==> config.mk <==
export PLATFORM = asap7
export DESIGN_NAME = can_field_sequencer
export DESIGN_NICKNAME = d
export VERILOG_FILES = /design/src/rtl/can_field_sequencer.sv
export SDC_FILE = /design/constraint.sdc
export NUM_CORES = 1
export LEC_CHECK = 0
export BUFFER_PORTS_ARGS = -buffer_cell BUFx2_ASAP7_75t_R
export CAP_MARGIN = 20
export CORE_ASPECT_RATIO = 0.6
export CORE_MARGIN = 1.2
export CORE_UTILIZATION = 55
export CORNER = TC
export CTS_CLUSTER_SIZE = 30
export DETAILED_ROUTE_END_ITERATION = 12
export PLACE_DENSITY = 0.83
export SYNTH_ARGS = -nofsm -noshare
export SYNTH_HDL_FRONTEND = slang
export SYNTH_SLANG_ARGS = --single-unit
==> constraint.sdc <==
# times in ps, capacitances in fF
create_clock -name clk -period 580 [get_ports clk]
set_input_delay 174 -clock clk [delete_from_list [all_inputs] [get_ports clk]]
set_output_delay 174 -clock clk [all_outputs]
set_load 2 [all_outputs]
==> src/rtl/can_field_sequencer.sv <==
// can_field_sequencer
// Follows the position of every de-stuffed bit of a CAN 2.0A/B frame. All
// outputs are registered and describe the next bit to be sampled, so the
// delimiter/EOF flags are stable when the form checker samples them on SP.
// The decoded frame header (IDE, RTR, DLC) is exported for the rest of the
// controller.

module can_field_sequencer #(
    parameter int MAX_BYTES = 8,   // data bytes used when DLC > 8 (1..8)
    parameter int EOF_LEN   = 7,   // EOF bits
    parameter int IFS_LEN   = 3,   // intermission bits
    parameter int IDLE_LEN  = 11   // recessive bits that end error recovery
) (
    input  logic       clk,
    input  logic       reset,
    input  logic       SP,
    input  logic       RX,
    input  logic       STUFF,
    input  logic       ERR,
    output logic       F_CRC_D,
    output logic       F_ACK_D,
    output logic       F_EOF,
    output logic [3:0] FIELD,
    output logic [5:0] BIT_CNT,
    output logic       IDE,
    output logic       RTR,
    output logic [3:0] DLC,
    output logic       CRC_EN,
    output logic       FRAME_DONE
);

    typedef enum logic [3:0] {
        FLD_IDLE     = 4'd0,
        FLD_ID_A     = 4'd1,
        FLD_SRR_RTR  = 4'd2,
        FLD_IDE      = 4'd3,
        FLD_ID_B     = 4'd4,
        FLD_RTR_B    = 4'd5,
        FLD_RES      = 4'd6,
        FLD_DLC      = 4'd7,
        FLD_DATA     = 4'd8,
        FLD_CRC      = 4'd9,
        FLD_CRC_DEL  = 4'd10,
        FLD_ACK_SLOT = 4'd11,
        FLD_ACK_DEL  = 4'd12,
        FLD_EOF      = 4'd13,
        FLD_IFS      = 4'd14,
        FLD_ERROR    = 4'd15
    } field_t;

    // Last BIT_CNT value of each fixed-length field
    localparam logic [5:0] ID_A_LAST  = 6'd10;
    localparam logic [5:0] ID_B_LAST  = 6'd17;
    localparam logic [5:0] DLC_LAST   = 6'd3;
    localparam logic [5:0] CRC_LAST   = 6'd14;
    localparam logic [5:0] EOF_LAST   = 6'(EOF_LEN - 1);
    localparam logic [5:0] IFS_LAST   = 6'(IFS_LEN - 1);
    localparam logic [5:0] IDLE_LAST  = 6'(IDLE_LEN - 1);
    localparam logic [3:0] BYTES_CAP  = 4'(MAX_BYTES);

    field_t     field;
    field_t     field_nxt;
    logic [5:0] cnt_nxt;
    logic [5:0] cnt_inc;
    logic       ide_nxt;
    logic       rtr_nxt;
    logic [3:0] dlc_nxt;
    logic       srr;
    logic       srr_nxt;
    logic [5:0] data_last;
    logic [5:0] data_last_nxt;
    logic       crc_en_nxt;
    logic       done_nxt;
    logic [3:0] dlc_full;
    logic [3:0] nbytes;
    logic [6:0] data_bits;
    logic       stuff_zone;
    logic       take_bit;

    assign FIELD = field;

    // Saturating increment; the counter never wraps back to a valid index
    assign cnt_inc = (BIT_CNT == 6'd63) ? 6'd63 : BIT_CNT + 6'd1;

    // Stuff bits only exist from SOF through the CRC sequence
    assign stuff_zone = (field >= FLD_ID_A) && (field <= FLD_CRC);
    assign take_bit   = SP && !(STUFF && stuff_zone);

    // Next-state decode for field position, header latches and CRC enable
    always_comb begin
        field_nxt     = field;
        cnt_nxt       = BIT_CNT;
        ide_nxt       = IDE;
        rtr_nxt       = RTR;
        dlc_nxt       = DLC;
        srr_nxt       = srr;
        data_last_nxt = data_last;
        crc_en_nxt    = CRC_EN;
        done_nxt      = 1'b0;
        dlc_full      = {DLC[2:0], RX};
        nbytes        = (dlc_full > BYTES_CAP) ? BYTES_CAP : dlc_full;
        data_bits     = {nbytes, 3'b000};

        if (ERR && (field != FLD_IDLE)) begin
            field_nxt  = FLD_ERROR;
            cnt_nxt    = 6'd0;
            crc_en_nxt = 1'b0;
        end else if (take_bit) begin
            cnt_nxt = cnt_inc;
            case (field)
                FLD_IDLE: begin
                    cnt_nxt = 6'd0;
                    if (!RX) begin
                        field_nxt  = FLD_ID_A;
                        crc_en_nxt = 1'b1;
                        ide_nxt    = 1'b0;
                        rtr_nxt    = 1'b0;
                        dlc_nxt    = 4'd0;
                    end
                end
                FLD_ID_A: begin
                    if (BIT_CNT == ID_A_LAST) field_nxt = FLD_SRR_RTR;
                end
                FLD_SRR_RTR: begin
                    // Only becomes RTR once IDE shows this is a standard frame
                    srr_nxt   = RX;
                    field_nxt = FLD_IDE;
                end
                FLD_IDE: begin
                    ide_nxt = RX;
                    if (RX) begin
                        field_nxt = FLD_ID_B;
                    end else begin
                        rtr_nxt   = srr;
                        field_nxt = FLD_RES;
                    end
                end
                FLD_ID_B: begin
                    if (BIT_CNT == ID_B_LAST) field_nxt = FLD_RTR_B;
                end
                FLD_RTR_B: begin
                    rtr_nxt   = RX;
                    field_nxt = FLD_RES;
                end
                FLD_RES: begin
                    // Extended frames carry r1 and r0, standard frames only r0
                    if (!IDE || (BIT_CNT == 6'd1)) field_nxt = FLD_DLC;
                end
                FLD_DLC: begin
                    dlc_nxt = dlc_full;
                    if (BIT_CNT == DLC_LAST) begin
                        if (RTR || (nbytes == 4'd0)) begin
                            field_nxt  = FLD_CRC;
                            crc_en_nxt = 1'b0;
                        end else begin
                            field_nxt     = FLD_DATA;
                            data_last_nxt = 6'(data_bits - 7'd1);
                        end
                    end
                end
                FLD_DATA: begin
                    if (BIT_CNT == data_last) begin
                        field_nxt  = FLD_CRC;
                        crc_en_nxt = 1'b0;
                    end
                end
                FLD_CRC: begin
                    if (BIT_CNT == CRC_LAST) field_nxt = FLD_CRC_DEL;
                end
                FLD_CRC_DEL: begin
                    field_nxt = FLD_ACK_SLOT;
                end
                FLD_ACK_SLOT: begin
                    field_nxt = FLD_ACK_DEL;
                end
                FLD_ACK_DEL: begin
                    field_nxt = FLD_EOF;
                end
                FLD_EOF: begin
                    if (BIT_CNT == EOF_LAST) begin
                        field_nxt = FLD_IFS;
                        done_nxt  = 1'b1;
                    end
                end
                FLD_IFS: begin
                    if (BIT_CNT == IFS_LAST) field_nxt = FLD_IDLE;
                end
                FLD_ERROR: begin
                    // Recovery needs an unbroken run of recessive samples
                    if (RX) begin
                        if (BIT_CNT == IDLE_LAST) field_nxt = FLD_IDLE;
                    end else begin
                        cnt_nxt = 6'd0;
                    end
                end
            endcase
            if (field_nxt != field) cnt_nxt = 6'd0;
        end
    end

    // Registered state and outputs; flags decode the field of the next bit
    always_ff @(posedge clk or negedge reset) begin
        if (!reset) begin
            field      <= FLD_IDLE;
            BIT_CNT    <= 6'd0;
            IDE        <= 1'b0;
            RTR        <= 1'b0;
            DLC        <= 4'd0;
            srr        <= 1'b0;
            data_last  <= 6'd0;
            CRC_EN     <= 1'b0;
            FRAME_DONE <= 1'b0;
            F_CRC_D    <= 1'b1;
            F_ACK_D    <= 1'b1;
            F_EOF      <= 1'b1;
        end else begin
            field      <= field_nxt;
            BIT_CNT    <= cnt_nxt;
            IDE        <= ide_nxt;
            RTR        <= rtr_nxt;
            DLC        <= dlc_nxt;
            srr        <= srr_nxt;
            data_last  <= data_last_nxt;
            CRC_EN     <= crc_en_nxt;
            FRAME_DONE <= done_nxt;
            F_CRC_D    <= (field_nxt != FLD_CRC_DEL);
            F_ACK_D    <= (field_nxt != FLD_ACK_DEL);
            F_EOF      <= (field_nxt != FLD_EOF);
        end
    end

endmodule

==> results.tsv, run 1 <==
metric	value	unit
status	complete, no violations	
Slew HR	50.9	%
Nets	286	
Die W	12.0	um
element type at the critical path start	flop	
worst r2r path cells	6	
average size of a mapped cell	0.128	um^2
Post-Synthesis Cells	238	
routed vias	2493	
Final Hold Vio Count	0	
Util after Layout	65.6	%
DRT antenna net count	0	
Hold/Removal Path Class	flop to flop	
CTS tree	done	
CP required	406	ps
gpl congestion	0.630	
most frequent cells in the layout	29 x BUFx2, 26 x DFFASRHQNx1, 26 x TIEHIx1	
chip height	8.16	um
area delta synth->final	10.7	%
Core Region	51.3	um^2
vias per cell	7.82	
routed wl M4	113	um
Setup CP Type	flop to output pin	
fin crit share	76.9	%
PwrDens	7130	mW/mm^2
M3 routed WL	283	um
root buf cell	BUFx2	
Post-CTS Resized	0	
Setup Skew	5.34	ps
Yosys warning count	1	
H-tree depth reported by CTS	1	
worst-case vdd ir drop	3290	uV
initial drt markers	84	
I/O Pins	27	
r2r setup slk	178	ps
Netlist cell types	39	
unrepaired setup endpoints after global routing	no	
Hold Path Depth	1	
postcts setup bufs	0	
Setup crit end kind	output pin	
crit path time final	446	ps
GRT Residual Overflow	0	
Leak Pwr	27.8	nW
sequential-to-total area share from yosys stat	32.4	%
Critical Path Fanout Max	12	
Starting Density	59.2	%
hold slack	57.0	ps
Bufs on Longest Clock Path	2	
drt pass-1 iters	4	
CTS buffer count	3	
IO buf count	26	
Clock Sinks	26	
pin count of the biggest net entering global routing	27	
setup tns final	0	ps
Max Cap Viol	0	
clock latency at the later pin of the worst-skew pair	52	ps
DRC violation count after routing	0	
Syn Std Cell Area	30.4	um^2
ANT cells	0	
DPL Wire Length	507	um
#FFs+latches synth	26	
Worst-path clk slew	45	ps
cts hold-fix bufs	0	
final instance area	33.7	um^2
layout cell share with drive strength beyond 1	25.8	%
wl on M2	255	um
vias in the first global route	2226	
Slew Limit Fails	0	
fmax	2240	MHz
DP Area	33.3	um^2
Avg WL per Cell	2.08	um
global-route wire length before repair	1070	um
Setup Viol. Count Final	0	
row count	20	
commonest non-fill, non-tap cell in the layout	BUFx2	
WP data arrival	272	ps
Tightest Pin Transition	157	ps
die area	97.9	um^2
GRT Util Overall	8.14	%
Routed Wire Length	664	um
Yosys cell counts:
master | number | area (um^2)
DFFASRHQNx1 | 26 | 9.86
BUFx4f | 1 | 0.117
XOR2x2 | 1 | 0.160
AND4x2 | 2 | 0.233
NOR3x1 | 2 | 0.321
NOR2x1 | 12 | 1.05
AND5x1 | 8 | 0.933
OA33x2 | 1 | 0.146
OA21x2 | 5 | 0.510
AO221x1 | 2 | 0.292
BUFx6f | 3 | 0.437
OR5x1 | 5 | 0.583
INVx1 | 25 | 1.09
OR3x1 | 22 | 1.92
OAI21x1 | 4 | 0.467
AND2x4 | 2 | 0.292
OA31x2 | 3 | 0.656
AOI21x1 | 7 | 0.816
XNOR2x2 | 4 | 0.642
INVx2 | 3 | 0.175
AND3x1 | 7 | 0.612
AO32x1 | 8 | 0.933
INVx4 | 1 | 0.0875
BUFx3 | 2 | 0.175
AO21x1 | 14 | 1.22
NAND2x1 | 20 | 1.75
AO222x2 | 1 | 0.175
OA211x2 | 5 | 0.583
OR2x2 | 5 | 0.437
OR4x1 | 2 | 0.204
AND2x2 | 5 | 0.437
AO22x1 | 2 | 0.262
NAND2x2 | 1 | 0.146
TIEHIx1 | 1 | 0.0437
BUFx2 | 9 | 0.656
AND4x1 | 10 | 1.02
OAI22x1 | 5 | 0.729
OA22x2 | 1 | 0.146
INVx3 | 1 | 0.0729
metal layers:
| metal | share of wire (%) | vias to the layer above | global-route usage, % |
|---|---|---|---|
| M1 | - | 921 | - |
| M2 | 38 | 1337 | 21.2 |
| M3 | 43 | 214 | 14.3 |
| M4 | 17 | 21 | 3.06 |
| M5 | 1.8 | 0 | 1.20 |
| M6 | 0 | 0 | 0 |
| M7 | 0 | - | 0 |
final timing paths:
path | start | end
min in group asynchronous | reset | data_last[5]$_DFFE_PN0P_
worst max register to register | FIELD[1]$_DFF_PN0_ | BIT_CNT[2]$_DFFE_PN0P_
worst min-delay path | DLC[3]$_DFFE_PN0P_ | DLC[3]$_DFFE_PN0P_
worst min register to register | DLC[3]$_DFFE_PN0P_ | DLC[3]$_DFFE_PN0P_
max in group asynchronous | reset | F_CRC_D$_DFF_PN1_
worst max-delay path | FIELD[0]$_DFF_PN0_ | FIELD[0]
logic make-up (layout without fill, tap and decap cells):
group | count (synthesis) | after routing | synth area share [%]
and+or+nand+nor | 103 | 103 | 32.7
AOI/OAI and AO/OA | 58 | 58 | 22.8
buffers and inverters | 45 | 61 | 9.26
DFF | 26 | 26 | 32.4
xor gates and xnor gates | 5 | 5 | 2.64
other | 1 | 26 | 0.144
critical path, stage by stage (launching register included):
cell and delay [ps]:
DFFASRHQNx1 109, INVx1 70, BUFx2 38
where the power goes:
| group | switching [W] | internal (W) |
|---|---|---|
| clock network | 0.0000162 | 0.0000112 |
| logic | 0.0000726 | 0.0000590 |
| registers | 0.0000231 | 0.0000578 |
| total | 0.000112 | 0.000128 |
through the flow:
stage	worst slack [ps]	power, W	std cells
floorplan	184	0.000193	263
global placement	120	0.000211	315
detailed placement	110	0.000212	315
CTS	138	0.000238	319
global route	124	0.000249	319
finish	134	0.000240	319
sequential cells by signal, indices dropped and copies added, names as in the netlist:
| signal | count |
|---|---|
| data_last | 4 |
| BIT_CNT | 6 |
| DLC | 4 |
| RTR | 1 |
| IDE | 1 |
| FRAME_DONE | 1 |
| F_EOF | 1 |
| F_ACK_D | 1 |
| CRC_EN | 1 |
| FIELD | 4 |
| F_CRC_D | 1 |
| srr | 1 |
area by class of cell:
type / count / area [um^2]
repair buffers: 27 / 1.98
flip-flops and latches: 26 / 9.86
tie cells: 26 / 1.14
clock buffers: 4 / 0.394
multi-input cells: 166 / 17.7
inverters: 30 / 1.43
fillers: 299 / 17.7
well taps: 40 / 1.17
Note: power is estimated with default switching activity, not from simulation.
==> run 2, diff against run 1 <==
- ABC_AREA: default -> 1
- CORE_UTILIZATION: 55 -> 54
- PLACE_DENSITY: 0.83 -> 0.85
- clock period: 580 -> 400 ps (I/O delays scaled with it)
==> run 2 against run 1 <==
  * Non-clock buffer count up 2
  * Via count down 5.2%
  * Sequential power down 33%
  * First-iteration DRC count down 17%
  * Count of clock-buffer cells in the layout down 1
  * Clock power up 25%
  * Clock skew up 1.7 ps
  * Critical path type is now flop to flop
  * Largest cell class unchanged
  * Highest routed layer unchanged
==> results.tsv, run 2 <==
metric	value	unit	change
worst-case vdd ir drop	1320	uV	was 3290 uV
most frequent cells in the layout	37 x NAND2x1, 35 x NOR2x1, 32 x INVx1		was 29 x BUFx2, 26 x DFFASRHQNx1, 26 x TIEHIx1
pin count of the biggest net entering global routing	27		unchanged
final instance area	36.6	um^2	was 33.7 um^2
Starting Density	58.0	%	was 59.2%
count leader, synth	NAND2x1		was DFFASRHQNx1
CP required	436	ps	was 406 ps
DPL Wire Length	536	um	was 507 um
cts hold-fix bufs	0		unchanged
fmax	2720	MHz	
unrepaired setup endpoints after global routing	no		unchanged
top cell type's share of synthesized area	29.8	%	was 32.4%
ANT cells	0		unchanged
Largest Register	BIT_CNT		unchanged
Final Hold Vio Count	0		unchanged
postcts setup bufs	0		unchanged
commonest non-fill, non-tap cell in the layout	NAND2x1		was BUFx2
Post-Synthesis Cells	271		was 238
Most used DFF post-synth	DFFASRHQNx1		unchanged
Tightest Pin Transition	124	ps	was 157 ps
GRT Util Overall	7.96	%	was 8.14%
layout cell share with drive strength beyond 1	27.3	%	was 25.8%
area delta synth->final	10.9	%	was 10.7%
area leader, netlist	DFFASRHQNx1		unchanged
routed vias	2363		was 2,493
sequential-to-total area share from yosys stat	29.8	%	was 32.4%
Post-synth ARST share	100	%	unchanged
chip height	8.46	um	was 8.16 um
global-route wire length before repair	1050	um	was 1070 um
largest cells by area after synthesis	DFFASRHQNx1 30%, NAND2x1 9.8%, NOR2x1 9.3%		was DFFASRHQNx1 32%, OR3x1 6.3%, NAND2x1 5.8%
element type at the critical path start	flop		unchanged
IO buf count	26		unchanged
H-tree depth reported by CTS	1		unchanged
CTS buffer count	3		unchanged
Slew HR	61.4	%	was 50.9%
#FFs+latches synth	26		unchanged
DRC violation count after routing	0		unchanged
Setup Skew	7.01	ps	was 5.34 ps
top cells by count, synth	37 x NAND2x1, 35 x NOR2x1, 32 x INVx1		was 26 x DFFASRHQNx1, 25 x INVx1, 22 x OR3x1
Slew Limit Fails	0		unchanged
row count	21		was 20
Routed Wire Length	644	um	was 664 um
CTS tree	done		unchanged
Worst-path clk slew	45	ps	about the same
vias per cell	6.55		was 7.82
gpl congestion	0.566		was 0.630
drt pass-1 iters	4		unchanged
Post-CTS Resized	0		unchanged
Leak Pwr	32.4	nW	was 27.8 nW
Max Cap Viol	0		unchanged
setup tns final	0	ps	unchanged
Hold/Removal Path Class	flop to flop		unchanged
Avg WL per Cell	1.78	um	was 2.08 um
Util after Layout	64.3	%	was 65.6%
average size of a mapped cell	0.122	um^2	was 0.128 um^2
Bufs on Longest Clock Path	2		unchanged
Critical Path Fanout Max	9		was 12
Netlist cell types	32		was 39
die area	106	um^2	was 97.9 um^2
Largest register FFs	6		unchanged
initial drt markers	70		was 84
Clock Sinks	26		unchanged
root buf cell	BUFx2		unchanged
clock latency at the later pin of the worst-skew pair	54	ps	was 52 ps
Setup crit end kind	flop		was output pin
status	complete, no violations		unchanged
fin crit share	91.8	%	
Syn Std Cell Area	33.0	um^2	was 30.4 um^2
PwrDens	2820	mW/mm^2	was 7130 mW/mm^2
GRT Residual Overflow	0		unchanged
WP data arrival	403	ps	was 272 ps
Core Region	56.9	um^2	was 51.3 um^2
Die W	12.5	um	was 12.0 um
I/O Pins	27		unchanged
crit path time final	367	ps	
Yosys warning count	1		unchanged
Setup CP Type	flop to flop		was flop to output pin
DP Area	36.3	um^2	was 33.3 um^2
Setup Viol. Count Final	0		unchanged
DRT antenna net count	0		unchanged
vias in the first global route	2150		was 2,226
Layout fillers	344		was 299
Nets	326		was 286
==> run 2: path summary, 6_finish.rpt <==
| kind | slack, ps | start | end | cells past startpoint |
|---|---|---|---|---|
| worst max-delay path | 33 | FIELD[0]$_DFF_PN0_ | BIT_CNT[5]$_DFFE_PN0P_ | 10 |
| worst min-delay path | 56 | CRC_EN$_DFFE_PN0P_ | CRC_EN$_DFFE_PN0P_ | 1 |
| min in group asynchronous | 77 | reset | BIT_CNT[5]$_DFFE_PN0P_ | 1 |
| worst max register to register | 33 | FIELD[0]$_DFF_PN0_ | BIT_CNT[5]$_DFFE_PN0P_ | 10 |
| max in group asynchronous | 261 | reset | F_EOF$_DFF_PN1_ | 1 |
| worst min register to register | 56 | CRC_EN$_DFFE_PN0P_ | CRC_EN$_DFFE_PN0P_ | 1 |
==> run 2: kinds of logic after synthesis <==
group	synth area share (%)
AOI/OAI and AO/OA	19.4
xor gates and xnor gates	2.43
buffers and inverters	10.8
DFF	29.8
other	0.132
and+or+nand+nor	37.4
==> run 2: critical path, cell delays in order (launching register included) <==
cell	delay, ps
DFFASRHQNx1	111
NOR2x1	47
INVx1	24
NOR2x1	18
INVx1	18
OAI22x1	14
NOR2x1	15
NAND3x1	14
XOR2x2	36
OAI21x1	29
OAI21x1	20
==> run 2: stage by stage <==
step | hold slack [ps] | worst slack, ps | instances | total power, W
3_5_place_dp | 57.5 | 38.3 | 357 | 0.0000713
5_1_grt | 58.6 | 19.7 | 361 | 0.000107
4_1_cts | 55.8 | 36.6 | 361 | 0.000104
6_report | 55.8 | 32.8 | 361 | 0.000103
3_3_place_gp | 56.8 | 45.0 | 357 | 0.0000712
2_1_floorplan | 55.0 | 72.6 | 296 | 0.0000676
==> run 2: final cells by class <==
| type | instances | area (um^2) | share of cell area, % |
|---|---|---|---|
| flip-flops and latches | 26 | 9.86 | 26.9 |
| clock buffers | 3 | 0.219 | 0.597 |
| repair buffers | 29 | 2.16 | 5.89 |
| clock inverters | 1 | 0.0729 | 0.199 |
| well taps | 42 | 1.22 | 3.34 |
| tie cells | 26 | 1.14 | 3.10 |
| inverters | 47 | 2.41 | 6.57 |
| multi-input cells | 187 | 19.6 | 53.4 |
==> run 2: power breakdown <==
part | internal, W | switching (W) | total [W] | leakage [nW]
sequential | 0.0000531 | 0.00000104 | 0.0000541 | 4.47
combinational | 0.00000466 | 0.0000105 | 0.0000152 | 27.6
clock | 0.00000891 | 0.0000253 | 0.0000342 | 0.281
==> run 2: routing by layer <==
metal  wire length [um]  GRT usage (%)  part of all wire (%)  vias up
M1                    -              -                     -      922
M2                  278           20.7                    43     1288
M3                  277           14.2                    43      137
M4                   75           2.89                    12       16
M5                   12           1.24                   1.9        0
M6                    0              0                     0        0
M7                    0              0                     0        -
==> run 3, diff against run 2 <==
- ABC_AREA: 1 -> default
- CORE_UTILIZATION: 54 -> 53
- PLACE_DENSITY: 0.85 -> 0.84
==> run 3 against run 2 <==
  * Design area down 6.3%
  * Critical path depth shrank 3
  * Register-to-register slack got worse by 3 ps
  * Hold slack improved by 2.2 ps
  * Critical endpoint is now BIT_CNT[2]$_DFFE_PN0P_
  * Largest cell class unchanged
  * Flip-flop and latch count unchanged
  * Routed wire length up 2.2%
  * Critical path type unchanged
  * Highest routed layer unchanged
==> results.tsv, run 3 (synthesized netlist as in run 1, its figures left out) <==
metric	value	unit	change
area delta synth->final	12.9	%	was 10.9%
Setup CP Type	flop to flop		unchanged
element type at the critical path start	flop		unchanged
I/O Pins	27		unchanged
r2r setup slk	30	ps	was 33 ps
Setup Viol. Count Final	0		unchanged
slowest cell on the critical path	DFFASRHQNx1		unchanged
Bufs on Longest Clock Path	2		unchanged
DP Area	33.9	um^2	was 36.3 um^2
Max Cap Viol	0		unchanged
Die W	12.2	um	was 12.5 um
FF-to-FF End	BIT_CNT[2]$_DFFE_PN0P_		was BIT_CNT[5]$_DFFE_PN0P_
Final Hold Vio Count	0		unchanged
most frequent cells in the layout	29 x BUFx2, 26 x DFFASRHQNx1, 26 x TIEHIx1		was 37 x NAND2x1, 35 x NOR2x1, 32 x INVx1
HP Start	DLC[3]$_DFFE_PN0P_		was CRC_EN$_DFFE_PN0P_
final instance area	34.3	um^2	was 36.6 um^2
global-route wire length before repair	1060	um	was 1050 um
Hold/Removal Path Class	flop to flop		unchanged
Nets	293		was 326
layout cell share with drive strength beyond 1	27.6	%	was 27.3%
vias in the first global route	2188		was 2,150
die area	101	um^2	was 106 um^2
reg2reg start	BIT_CNT[4]$_DFFE_PN0P_		was FIELD[0]$_DFF_PN0_
Crit path largest cell delay	104	ps	was 111 ps
total chip power	0.000353	W	was 0.000103 W
IO buf count	26		unchanged
cell chain of the critical path	AND2x4 -> AND5x1 -> OA211x2 -> OA22x2 -> AND5x1 -> OR3x1 -> AO32x1		was NOR2x1 -> INVx1 -> NOR2x1 -> INVx1 -> OAI22x1 -> NOR2x1 -> NAND3x1 -> XOR2x2 -> OAI21x1 -> OAI21x1
pin count of the biggest net entering global routing	27		unchanged
initial drt markers	109		was 70
worst-case vdd ir drop	6150	uV	was 1320 uV
WP data arrival	411	ps	was 403 ps
Slew HR	61.2	%	was 61.4%
crit path time final	370	ps	was 367 ps
cts hold-fix bufs	0		unchanged
routed wl M4	101	um	was 75 um
routed vias	2489		was 2,363
vias per cell	7.59		was 6.55
Comb power frac	57.7	%	was 14.7%
status	complete, no violations		unchanged
PwrDens	10300	mW/mm^2	was 2820 mW/mm^2
DRC violation count after routing	0		unchanged
worst r2r path cells	7		was 10
fmax	2700	MHz	was 2720 MHz
Hold Path Depth	1		unchanged
Setup Skew	5.72	ps	was 7.01 ps
most used cell, CP	AND5x1		was NOR2x1
postcts setup bufs	0		unchanged
Leak Pwr	29.0	nW	was 32.4 nW
gpl congestion	0.614		was 0.566
Post-Layout Cell Count	328		was 361
Seq pwr share	30.9	%	was 52.3%
setup tns final	0	ps	unchanged
GRT Util Overall	8.07	%	was 7.96%
Worst-path clk slew	46	ps	was 45 ps
chip height	8.27	um	was 8.46 um
DPL Wire Length	510	um	was 536 um
wl on M2	254	um	was 278 um
CTS tree	done		unchanged
clock latency at the later pin of the worst-skew pair	53	ps	was 54 ps
Largest Register	BIT_CNT		unchanged
Critical Path Fanout Max	8		was 9
Setup crit end kind	flop		unchanged
fin crit share	92.6	%	was 91.8%
H-tree depth reported by CTS	1		unchanged
M3 routed WL	287	um	was 277 um
Placed Cells	324		was 357
ANT cells	0		unchanged
Clock Sinks	26		unchanged
Tightest Pin Transition	124	ps	about the same
Clk pwr share	11.4	%	was 33.0%
unrepaired setup endpoints after global routing	no		unchanged
CP required	441	ps	was 436 ps
Slew Limit Fails	0		unchanged
commonest non-fill, non-tap cell in the layout	BUFx2		was NAND2x1
P_sw	0.000163	W	was 0.0000368 W
GRT Residual Overflow	0		unchanged
Hold Path Sink	DLC[3]$_DFFE_PN0P_		was CRC_EN$_DFFE_PN0P_
row count	21		unchanged
Routed Wire Length	658	um	was 644 um
CTS buffer count	3		unchanged
Post-CTS Resized	0		unchanged
Switching Share	46.2	%	was 35.6%
internal power	0.000190	W	was 0.0000666 W
Avg WL per Cell	2.01	um	was 1.78 um
drt pass-1 iters	4		unchanged
DRT antenna net count	0		unchanged
Core Region	55.1	um^2	was 56.9 um^2
root buf cell	BUFx2		unchanged
Largest register FFs	6		unchanged
Starting Density	55.2	%	was 58.0%
-- run 3: metrics by stage --
| step | setup WS [ps] | hold WS [ps] | utilization (%) |
|---|---|---|---|
| finish | 29.7 | 58.0 | 62.3 |
| global route | 22.7 | 60.0 | 62.3 |
| CTS | 34.7 | 57.9 | 62.3 |
| detailed placement | 18.5 | 58.4 | 61.6 |
| global placement | 25.7 | 58.7 | 61.6 |
| floorplan | 58.3 | 55.8 | - |
-- run 3: power by group through the flow --
stage / sequential (W) / clock [W] / combinational (W)
after floorplan: 0.0000982 / 0 / 0.000181
after global placement: 0.000111 / 0 / 0.000200
after detailed placement: 0.000111 / 0 / 0.000201
after CTS: 0.000109 / 0.0000403 / 0.000202
after global routing: 0.000111 / 0.0000425 / 0.000212
final: 0.000109 / 0.0000402 / 0.000204
-- run 3: per-layer routing --
layer | GRT usage (%) | share of wire (%) | vias to the layer above
M7 | 0 | 0 | -
M6 | 0 | 0 | 0
M5 | 1.43 | 2.1 | 0
M4 | 3.04 | 15 | 17
M3 | 14.8 | 44 | 227
M2 | 20.3 | 39 | 1310
M1 | - | - | 935
-- run 3: worst max path at each step --
stage	startpoint	end	slack [ps]	cells after the start
floorplan	RX	BIT_CNT[0]$_DFFE_PN0P_	58	7
global route	BIT_CNT[4]$_DFFE_PN0P_	BIT_CNT[2]$_DFFE_PN0P_	23	7
finish	BIT_CNT[4]$_DFFE_PN0P_	BIT_CNT[2]$_DFFE_PN0P_	30	7
CTS	BIT_CNT[4]$_DFFE_PN0P_	BIT_CNT[3]$_DFFE_PN0P_	35	7
global placement	RX	BIT_CNT[2]$_DFFE_PN0P_	26	8
detailed placement	RX	BIT_CNT[3]$_DFFE_PN0P_	19	8
-- run 3: final cells by class --
type | instances | area [um^2]
clock buffers | 4 | 0.394
fillers | 309 | 20.8
inverters | 30 | 1.43
multi-input cells | 166 | 17.7
flip-flops and latches | 26 | 9.86
well taps | 42 | 1.22
tie cells | 26 | 1.14
repair buffers | 34 | 2.60
-- run 3: critical path, delay by kind of cell, from the launching register on --
kind | cells | cell delay (ps)
simple gates | 4 | 156
flops | 1 | 104
compound gates | 3 | 96
